`src/rtl/dynamic_clock_gating.sv`:
```
// Activity-driven, latch-based clock gate (ICG equivalent) with optional idle
// hold-off and a saturating counter of suppressed clock cycles.
`timescale 1ns/1ps
module dynamic_clock_gating #(
    parameter int IDLE_HOLD = 0,
    parameter int CNT_WIDTH = 16
) (
    input  logic                 clk,
    input  logic                 reset_n,
    input  logic                 activity,
    output logic                 gated_clk,
    output logic                 clk_en,
    output logic [CNT_WIDTH-1:0] gated_cycles
);

    // A zero hold-off still gets a 1-bit counter; it simply never loads non-zero.
    localparam int                HOLD_W    = (IDLE_HOLD > 0) ? $clog2(IDLE_HOLD + 1) : 1;
    localparam logic [HOLD_W-1:0] HOLD_LOAD = HOLD_W'(IDLE_HOLD);

    logic [HOLD_W-1:0] hold_cnt;
    logic              en_q;
    logic              en_lat;

    // Hysteresis counter: reload while active, drain toward zero while idle.
    always_ff @(posedge clk or negedge reset_n) begin
        if (!reset_n) begin
            hold_cnt <= '0;
        end else if (activity) begin
            hold_cnt <= HOLD_LOAD;
        end else if (hold_cnt != '0) begin
            hold_cnt <= hold_cnt - HOLD_W'(1);
        end
    end

    // Registered enable; stays high while requested or while hold-off remains.
    always_ff @(posedge clk or negedge reset_n) begin
        if (!reset_n) begin
            en_q <= 1'b0;
        end else begin
            en_q <= activity | (hold_cnt != '0);
        end
    end

    // Enable latch, transparent in the low phase so it can never move while clk is high.
    always_latch begin
        if (!reset_n) begin
            en_lat <= 1'b0;
        end else if (!clk) begin
            en_lat <= en_q;
        end
    end

    // Gated-cycle statistics: count edges where the island saw no clock, saturating.
    always_ff @(posedge clk or negedge reset_n) begin
        if (!reset_n) begin
            gated_cycles <= '0;
        end else if (!en_lat && (gated_cycles != '1)) begin
            gated_cycles <= gated_cycles + CNT_WIDTH'(1);
        end
    end

    // Only an AND after the latch on the clock path.
    assign gated_clk = clk & en_lat;
    assign clk_en    = en_q;

endmodule

```
`config.mk`:
```
export PLATFORM = asap7
export DESIGN_NAME = dynamic_clock_gating
export DESIGN_NICKNAME = d
export VERILOG_FILES = /design/src/rtl/dynamic_clock_gating.sv
export SDC_FILE = /design/constraint.sdc
export NUM_CORES = 1
export LEC_CHECK = 0
export BUFFER_PORTS_ARGS = -buffer_cell BUFx3_ASAP7_75t_R
export CORE_UTILIZATION = 30
export CORNER = TC
export DETAILED_ROUTE_END_ITERATION = 12
export GPL_ROUTABILITY_DRIVEN = 0
export SYNTH_ARGS = -nofsm -noshare
export SYNTH_HDL_FRONTEND = slang
export SYNTH_SLANG_ARGS = --single-unit
```
`constraint.sdc`:
```
# times in ps, capacitances in fF
create_clock -name clk -period 690 [get_ports clk]
set_input_delay 69 -clock clk [delete_from_list [all_inputs] [get_ports clk]]
set_output_delay 69 -clock clk [all_outputs]
set_load 1 [all_outputs]
```
; ---- After elaboration in Yosys (flattened, before gate mapping)
; Index checks and enable logic that the tools add are counted.
; W data, S select, Z words.
[op_classes]
addsub = 2
eq_ne = 1
mux = 6
bitwise_logic = 2
n_reduce_logical = 2
[op_table]
columns = cell, count
row1 = $add A16 B1 Y16 const B, 1
row2 = $ne A16 B16 Y1 const B, 1
row3 = $mux W1, 6
row4 = $and A1 B1 Y1, 1
row5 = $logic_and A1 B1 Y1, 1
row6 = $logic_not A1 Y1, 1
row7 = $or A1 B1 Y1, 1
row8 = $sub A1 B1 Y1 const B, 1
[totals]
ff_bits = 18
latch_bits = 1

; ---- Depth between registers and ports, before layout
; Gate-level depths: netlist (run 1).
[depth]
ltp_word = 3
ltp_mapped = 4
mapped_depth_nobuf = 4

==> impl_metrics.yaml, run 1 <==
finish:
  antenna-diode-count: 0
  post_layout_nonfiller_instances: 204
  nets: 159
  area_delta_synth_final_pct: 45.94
  final_layout_size_suffix_gt1_share_pct: 42.95
  stdcell_area_um2: 19.17
  utilization_pct: 44.91
sta:
  tns_ps: 0
  fin_hold_ws_ps: 16.75
  setup_repair_after_global_routing_missed_its_margin: "false"
  timing_hold_violations_final: 0
  finalWorstSetupSlack_ps: 114.2
  final-setup-viol-count: 0
  slew-limit-headroom_pct: 80.59
  worst_slew_pin_slew_ps: 62.12
  final-max-slew-violation-count: 0
  worst_clock_skew_ps: 9.427
placed_design:
  pre_cts_setup_slack_ps: 117.6
  placed_area_um2: 16.99
  portBuffers: 20
  place.detailed.hpwl_um: 180.7
  dpl.cell_count: 174
pwr:
  share_comb_of_total_power_pct: 31.5
  sequentialPowerShare_pct: 40.0
  report.power.total_mw: 0.1016
  power_frac_clock_pct: 28.5
  ir_drop_mv: 0.8080
  power.static_leakage_nw: 14.14
  net-switching-power_mw: 0.03510
  switching_share_pct: 34.56
  internal_power_mw: 0.06645
  power-per-cell-area_nw_per_um2: 5297
cts:
  tritoncts: "built"
  worst_setup_hold_path_clk_slew_ps: 13
  ctsResizeCount: 0
  clk_latency_ps: 65
yosys:
  ys_seq_elements: 18
  synthCells: 90
  postSynthAreaPerCell_um2: 0.1460
  ys_warn_count: 1
  synth_cell_types: 23
  netlist_area_um2: 13.14
floorplanning:
  boundary_pins: 21
  core_um2: 42.69
  initial_core_util_pct: 30.77
  core.rowCount: 24
  die_area_um2: 74.25
  die_x_um: 8.617
  die_y_um: 8.617
routing:
  drt_iter0_markers: 21
  ant_nets: 0
  drt_drc_violations_left: 0
  average_via_count_per_standard_cell: 5.049
  routed_wire_length_per_instance_um: 1.279
  number_of_iterations_in_the_first_detailed_routing_pass: 3
  totalWireLength_um: 261
  route.vias.total: 1030
flow_run:
  cap_viol_max_count: 0
setup_path:
  setup.worst_path.class: "latch2out"
  largest_fanout_on_the_critical_path: 6
  worst_setup_path_end_kind: "primary output"
  timing.critical_path.required_ps: 621
  crit_path_start_kind: "latch"
  cp_data_arrival_time_ps: 507
global_route:
  grt_first_pass_wirelength_um: 444
  grt_pass1_vias: 1048
  grt_max_degree: 20
  grt-ovfl-total: 0
  grt.total_usage_pct: 4.709
min_path:
  class_of_the_tightest_hold_or_removal_check: "in2gate"
outcome:
  run_status: "finished, final reports clean"
-- synthesized netlist by cell type --
| master | number | area share [%] |
|---|---|---|
| AOI21x1 | 6 | 5.3 |
| DHLx1 | 1 | 1.7 |
| XNOR2x1 | 3 | 4.0 |
| XNOR2x2 | 3 | 3.7 |
| AO32x1 | 1 | 0.89 |
| OR4x1 | 6 | 4.7 |
| AO21x1 | 2 | 1.3 |
| OR3x1 | 4 | 2.7 |
| AND2x2 | 4 | 2.7 |
| NAND2x1 | 3 | 2.0 |
| OA21x2 | 5 | 3.9 |
| OR2x4 | 1 | 0.89 |
| NOR2x1 | 4 | 2.7 |
| DFFASRHQNx1 | 17 | 49 |
| AND5x1 | 1 | 0.89 |
| OR5x1 | 1 | 0.89 |
| AND4x1 | 1 | 0.78 |
| TIEHIx1 | 1 | 0.33 |
| OR4x2 | 3 | 2.7 |
| INVx1 | 20 | 6.7 |
| OA211x2 | 1 | 0.89 |
| OAI21x1 | 1 | 0.89 |
| AND3x1 | 1 | 0.67 |
-- power by group through the flow --
stage	clock network, mW	registers [mW]	logic, mW
after floorplan	0.00124	0.0403	0.0183
after global placement	0.00195	0.0414	0.0302
after detailed placement	0.00195	0.0414	0.0301
after CTS	0.0297	0.0406	0.0322
after global routing	0.0310	0.0413	0.0336
final	0.0289	0.0406	0.0320
-- path summary, 6_finish.rpt --
path	startpoint	end	slack, ps	depth (start not counted)
min reg2reg	gated_cycles[15]$_DFFE_PN0P_	gated_cycles[15]$_DFFE_PN0P_	59	1
max reg2reg	en_lat$_DLATCH_P_	gated_cycles[14]$_DFFE_PN0P_	115	4
max in group asynchronous	reset_n	gated_cycles[5]$_DFFE_PN0P_	548	8
max	en_lat$_DLATCH_P_	gated_clk	114	2
min in group asynchronous	reset_n	gated_cycles[9]$_DFFE_PN0P_	118	8
min in group clk	activity	clk_en$_DFF_PN0_	20	2
min	reset_n	clock gate	17	20
max in group gated	reset_n	clock gate	286	20
-- placed cells by master, fill, tap and decap left out, types with 2 or more instances in the layout --
cell | Yosys | final
BUFx2 | 0 | 30
BUFx3 | 0 | 20
INVx1 | 20 | 20
OR4x1 | 6 | 6
NAND2x1 | 3 | 3
AO21x1 | 2 | 2
AND2x2 | 4 | 4
OA21x2 | 5 | 5
XNOR2x1 | 3 | 3
OR4x2 | 3 | 3
XNOR2x2 | 3 | 3
TIEHIx1 | 1 | 17
AOI21x1 | 6 | 6
DFFASRHQNx1 | 17 | 17
NOR2x1 | 4 | 4
OR3x1 | 4 | 4
-- cells by family (layout without fill, tap and decap cells) --
family | count (synthesis) | count (layout) | share of synthesized area, %
other | 1 | 17 | 0.3330
latches | 1 | 1 | 1.665
flip-flops | 17 | 17 | 49.06
buffers and inverters | 20 | 70 | 6.659
AND/OR/NAND/NOR | 29 | 29 | 21.42
XOR/XNOR | 6 | 6 | 7.658
AO/OA/AOI/OAI | 16 | 16 | 13.21
-- state kept, by name (all words and copies together), names as in the netlist --
register,flops
en_lat,1
gated_cycles,16
clk_en,1
-- routing by layer --
metal  routed length, µm  global-route usage, %
M7                     0                      0
M6                     0                      0
M5                     7                  1.710
M4                    24                  3.484
M3                   126                  8.608
M2                   102                  9.455
-- cell type report --
class,instances,area (µm²)
Tie cell,17,0.7436
Multi-Input combinational cell,51,5.555
Inverter,20,0.8748
Clock buffer,11,0.8165
Tap cell,48,1.400
Timing Repair Buffer,39,3.120
Fill cell,236,23.52
Sequential cell,18,6.663
-- repair_timing --
item                                    4_1_cts  5_1_grt
hold buffers                                 19        1
endpoints found under the setup margin        0        0
setup buffers                                 0        0
endpoints found under the hold margin         1        1
-- critical path, stage by stage (launching register included) --
cell and delay (ps):
DHLx1 49, AND2x2 30, BUFx3 18
Note: power is estimated with default switching activity, not from simulation.
==> run 2: changes to the inputs <==
==> constraint.sdc (replaced) <==
# times in ps, capacitances in fF
create_clock -name clk -period 530 [get_ports clk]
set_input_delay 53 -clock clk [delete_from_list [all_inputs] [get_ports clk]]
set_output_delay 53 -clock clk [all_outputs]
set_load 1 [all_outputs]
==> run 2 against run 1 <==
  * Sequential share of layout area grew 0.81 points
  * Setup slack got worse by 79 ps
  * Count of clock-buffer cells in the layout unchanged
  * Power is 30% higher
  * Critical path type is now latch2reg
  * Critical endpoint is now gated_cycles[14]$_DFFE_PN0P_
==> impl_metrics.yaml, run 2 (same netlist as run 1, synthesis figures left out) <==
sta:
  timing_hold_violations_final: 0
  final-setup-viol-count: 0
  worst_clock_skew_ps: 9.199
  tns_ps: 0
  finalWorstSetupSlack_ps: 35.53
  slew-limit-headroom_pct: 75.49
  setup_repair_after_global_routing_missed_its_margin: "false"
  final-max-slew-violation-count: 0
  worst_slew_pin_slew_ps: 78.45
  fin_hold_ws_ps: 3.947
routing:
  route.vias.total: 1017
  drt_drc_violations_left: 0
  detailroute.wirelength.m3_um: 133
  drt_iter0_markers: 17
  ant_nets: 0
  average_via_count_per_standard_cell: 5.136
  routedLengthm2_um: 108
  routed_wire_length_per_instance_um: 1.369
  totalWireLength_um: 271
  number_of_iterations_in_the_first_detailed_routing_pass: 2
  m4RoutedLength_um: 23
global_route:
  grt_first_pass_wirelength_um: 457
  grt-ovfl-total: 0
  grt_max_degree: 19
  grt_pass1_vias: 1043
  grt.total_usage_pct: 4.911
placed_design:
  place.detailed.hpwl_um: 180.9
  pre_cts_setup_slack_ps: 37.19
  portBuffers: 20
  placed_area_um2: 16.99
min_path:
  worst_hold_startpoint: "reset_n"
  class_of_the_tightest_hold_or_removal_check: "in2gate"
  hold_path_depth: 14
floorplanning:
  initial_core_util_pct: 30.77
  die_y_um: 8.617
  core_um2: 42.69
  die_area_um2: 74.25
  core.rowCount: 24
  die_x_um: 8.617
  boundary_pins: 21
setup_path:
  worstReg2RegEnd: "gated_cycles[14]$_DFFE_PN0P_"
  timing.critical_path.required_ps: 572
  setup.worst_path.class: "latch2reg"
  worst-r2r-cell-count: 4
  crit_path_start_kind: "latch"
  cp_data_arrival_time_ps: 536
  reg2reg_slack_ps: 36
  largest_fanout_on_the_critical_path: 6
  crit-reg2reg-launch: "en_lat$_DLATCH_P_"
  worst_setup_path_end_kind: "register"
finish:
  fillers: 245
  largest_register: "gated_cycles"
  area_delta_synth_final_pct: 42.61
  antenna-diode-count: 0
  final_cell_mix: "BUFx2 (24), INVx1 (20), BUFx3 (20), DFFASRHQNx1 (17), TIEHIx1 (17)"
  mostFrequentLayoutCell: "BUFx2"
  regArea_um2: 6.663
  nets: 153
  stdcell_area_um2: 18.74
  area_used_by_multi_input_combinational_logic_um2: 5.555
  final_layout_size_suffix_gt1_share_pct: 40.67
  flip_flop_count_of_the_largest_register_after_layout: 16
pwr:
  report.power.total_mw: 0.1316
  power-per-cell-area_nw_per_um2: 7023
  power.static_leakage_nw: 13.73
  ir_drop_mv: 1.081
cts:
  worst_setup_hold_path_clk_slew_ps: 24
  ctsResizeCount: 0
  postCtsSetupBuffers: 0
  tritoncts: "built"
  clk_latency_ps: 64
outcome:
  run_status: "finished, final reports clean"
flow_run:
  cap_viol_max_count: 0
run 2: stage by stage:
stage | std cells | util [%]
floorplan | 106 | -
global placement | 174 | 39.79
detailed placement | 174 | 39.79
CTS | 198 | 43.89
global route | 198 | 43.89
finish | 198 | 43.89
run 2: critical path, stage by stage (launching register included):
cell,delay [ps]
DHLx1,50
OR5x1,61
OR3x1,37
OR4x1,44
XNOR2x1,14
run 2: final cells by class:
class                           count  area share, %
Clock buffer                       11          4.358
Inverter                           20          4.669
Multi-Input combinational cell     51          29.65
Sequential cell                    18          35.56
Tap cell                           48          7.471
Tie cell                           17          3.969
Timing Repair Buffer               33          14.32
run 2: metal layers:
metal  GRT usage (%)  share of wire, %  up-vias
M2             10.05                40      556
M5             1.539               2.2        0
M6                 0                 0        0
M3             9.114                49       54
M1                 -                 -      396
M4             3.484               8.5       11
M7                 0                 0        -
run 2: repair_timing:
item / in CTS / in global routing
hold buffers: 14 / 0
endpoints found under the hold margin: 19 / 0
endpoints found under the setup margin: 0 / 0
run 2: worst max-delay path by stage:
stage | slack (ps) | cells past startpoint | to | from
CTS | 37 | 4 | gated_cycles[14]$_DFFE_PN0P_ | en_lat$_DLATCH_P_
global placement | 42 | 4 | gated_cycles[14]$_DFFE_PN0P_ | en_lat$_DLATCH_P_
finish | 36 | 4 | gated_cycles[14]$_DFFE_PN0P_ | en_lat$_DLATCH_P_
global route | 32 | 4 | gated_cycles[14]$_DFFE_PN0P_ | en_lat$_DLATCH_P_
detailed placement | 37 | 4 | gated_cycles[14]$_DFFE_PN0P_ | en_lat$_DLATCH_P_
floorplan | 46 | 4 | gated_cycles[14]$_DFFE_PN0P_ | en_lat$_DLATCH_P_
run 2: where the power goes:
part / internal (mW) / switching, mW / total [mW]
combinational: 0.0239 / 0.0171 / 0.0410
sequential: 0.0413 / 0.0117 / 0.0530
clock: 0.0207 / 0.0169 / 0.0376
total: 0.0860 / 0.0456 / 0.132
==> run 3: changes to the inputs <==
--- a/config.mk
+++ b/config.mk
@@ -5,11 +5,12 @@
 export SDC_FILE = /design/constraint.sdc
 export NUM_CORES = 1
 export LEC_CHECK = 0
-export BUFFER_PORTS_ARGS = -buffer_cell BUFx3_ASAP7_75t_R
-export CORE_UTILIZATION = 30
+export CORE_UTILIZATION = 60
 export CORNER = TC
 export DETAILED_ROUTE_END_ITERATION = 12
+export DONT_BUFFER_PORTS = 1
 export GPL_ROUTABILITY_DRIVEN = 0
+export PLACE_DENSITY = 0.78
 export SYNTH_ARGS = -nofsm -noshare
 export SYNTH_HDL_FRONTEND = slang
 export SYNTH_SLANG_ARGS = --single-unit
==> run 3 against run 2 <==
  * Register-to-register slack about the same
  * Non-clock buffer count is 16 lower
  * Clock skew up 0.16 ps
  * Cell area down 10%
  * Critical path depth did not move
  * Routed wire length decreased by 10%
  * Cell count down 16%
  * Global-route usage rose by 2.8 points
  * Highest routed layer unchanged
==> impl_metrics.yaml, run 3 (same netlist as run 1, synthesis figures left out) <==
routing:
  route.vias.total: 1004
  average_via_count_per_standard_cell: 6.012
  routed_wire_length_per_instance_um: 1.461
  totalWireLength_um: 244
  detailroute.wirelength.m3_um: 121
  drt_iter0_markers: 12
  ant_nets: 0
  number_of_iterations_in_the_first_detailed_routing_pass: 2
  routedLengthm2_um: 72
  top_signal_layer_used: "M5"
  drt_drc_violations_left: 0
  m4RoutedLength_um: 30
cts:
  clk_latency_ps: 65
  ctsResizeCount: 0
  cts_hold_buf: 17
  tritoncts: "built"
  postCtsSetupBuffers: 0
  worst_setup_hold_path_clk_slew_ps: 28
placed_design:
  dpl.cell_count: 140
  placed_area_um2: 14.83
  portBuffers: 0
  pre_cts_setup_slack_ps: 37.67
  place.detailed.hpwl_um: 159.4
setup_path:
  setup.worst_path.class: "latch2reg"
  largest_fanout_on_the_critical_path: 6
  cp_slowest_stage_delay_ps: 60
  cp_slowest_cell: "OR5x1"
  cp_data_arrival_time_ps: 536
  critical_path_cell_by_cell: "OR5x1 -> OR3x1 -> OR4x1 -> XNOR2x1"
  critPathTopFamily: "simple AND/OR/NAND/NOR gates"
  crit_path_start_kind: "latch"
  worst_setup_path_end_kind: "register"
  critPathBufInv: 0
  timing.critical_path.required_ps: 571
floorplanning:
  initial_core_util_pct: 61.63
  core.rowCount: 17
  die_area_um2: 44.61
  die_y_um: 6.679
  core_um2: 21.32
  die_x_um: 6.679
  boundary_pins: 21
finish:
  area_used_by_multi_input_combinational_logic_um2: 5.555
  antenna-diode-count: 0
  area_delta_synth_final_pct: 27.85
  flip_flop_count_of_the_largest_register_after_layout: 16
  fillers: 113
  stdcell_area_um2: 16.80
  final_layout_size_suffix_gt1_share_pct: 33.08
  regArea_um2: 6.663
  post_layout_nonfiller_instances: 167
  nets: 136
  mostFrequentLayoutCell: "BUFx2"
  largest_register: "gated_cycles"
  final_cell_mix: "BUFx2 (27), INVx1 (20), DFFASRHQNx1 (17), TIEHIx1 (17)"
sta:
  final-max-slew-violation-count: 0
  finalWorstSetupSlack_ps: 35.08
  worst_clock_skew_ps: 9.355
  slew-limit-headroom_pct: 75.73
  final-setup-viol-count: 0
  worst_slew_pin_slew_ps: 77.68
  tns_ps: 0
  setup_repair_after_global_routing_missed_its_margin: "false"
  timing_hold_violations_final: 0
global_route:
  grt_first_pass_wirelength_um: 398
  grt-ovfl-total: 0
  grt_pass1_vias: 936
  grt_max_degree: 19
  grt.total_usage_pct: 7.692
pwr:
  power-per-cell-area_nw_per_um2: 7091
  ir_drop_mv: 2.342
  power.static_leakage_nw: 10.94
  report.power.total_mw: 0.1191
outcome:
  run_status: "finished, final reports clean"
flow_run:
  cap_viol_max_count: 0
min_path:
  class_of_the_tightest_hold_or_removal_check: "in2reg"
## run 3: cell types whose count changed in the layout (fill, tap and decap cells not counted), sizes merged
cell / previous run / this run
BUF: 44 / 27
## run 3: final timing paths
kind | from | end | slack (ps) | cells after the start
max | en_lat$_DLATCH_P_ | gated_cycles[14]$_DFFE_PN0P_ | 35 | 4
min | activity | clk_en$_DFF_PN0_ | 6 | 2
max reg2reg | en_lat$_DLATCH_P_ | gated_cycles[14]$_DFFE_PN0P_ | 35 | 4
min reg2reg | gated_cycles[15]$_DFFE_PN0P_ | gated_cycles[15]$_DFFE_PN0P_ | 60 | 1
max in group gated | reset_n | clock gate | 213 | 15
max in group asynchronous | reset_n | gated_cycles[6]$_DFFE_PN0P_ | 327 | 12
min in group gated | reset_n | clock gate | 18 | 15
min in group asynchronous | reset_n | gated_cycles[13]$_DFFE_PN0P_ | 175 | 12
## run 3: power breakdown
group	leakage [nW]	internal, mW	switching [mW]
combinational	7.26	0.0145	0.0146
sequential	2.83	0.0413	0.0117
clock	0.847	0.0200	0.0170
total	10.9	0.0758	0.0433
## run 3: layout make-up
cell class                 count  area share [%]
sequential                    18           39.67
multi-input combinational     51           33.07
clock buffer                  10           4.340
tie                           17           4.427
inverter                      20           5.208
tap                           34           5.903
timing repair buffer          17           7.378
## run 3: metrics by stage
| step | hold slack, ps | util, % |
|---|---|---|
| global route | 2.135 | 78.80 |
| CTS | 5.419 | 78.80 |
| finish | 5.566 | 78.80 |
| floorplan | -212.0 | - |
| detailed placement | -210.5 | 69.56 |
| global placement | -210.7 | 69.56 |
## run 3: metal layers
metal  vias to the layer above  track usage, %
M2                         532           14.26
M4                          28           4.179
M6                           0               0
M3                          83           14.24
M1                         361               -
M7                           -               0
M5                           0           5.672
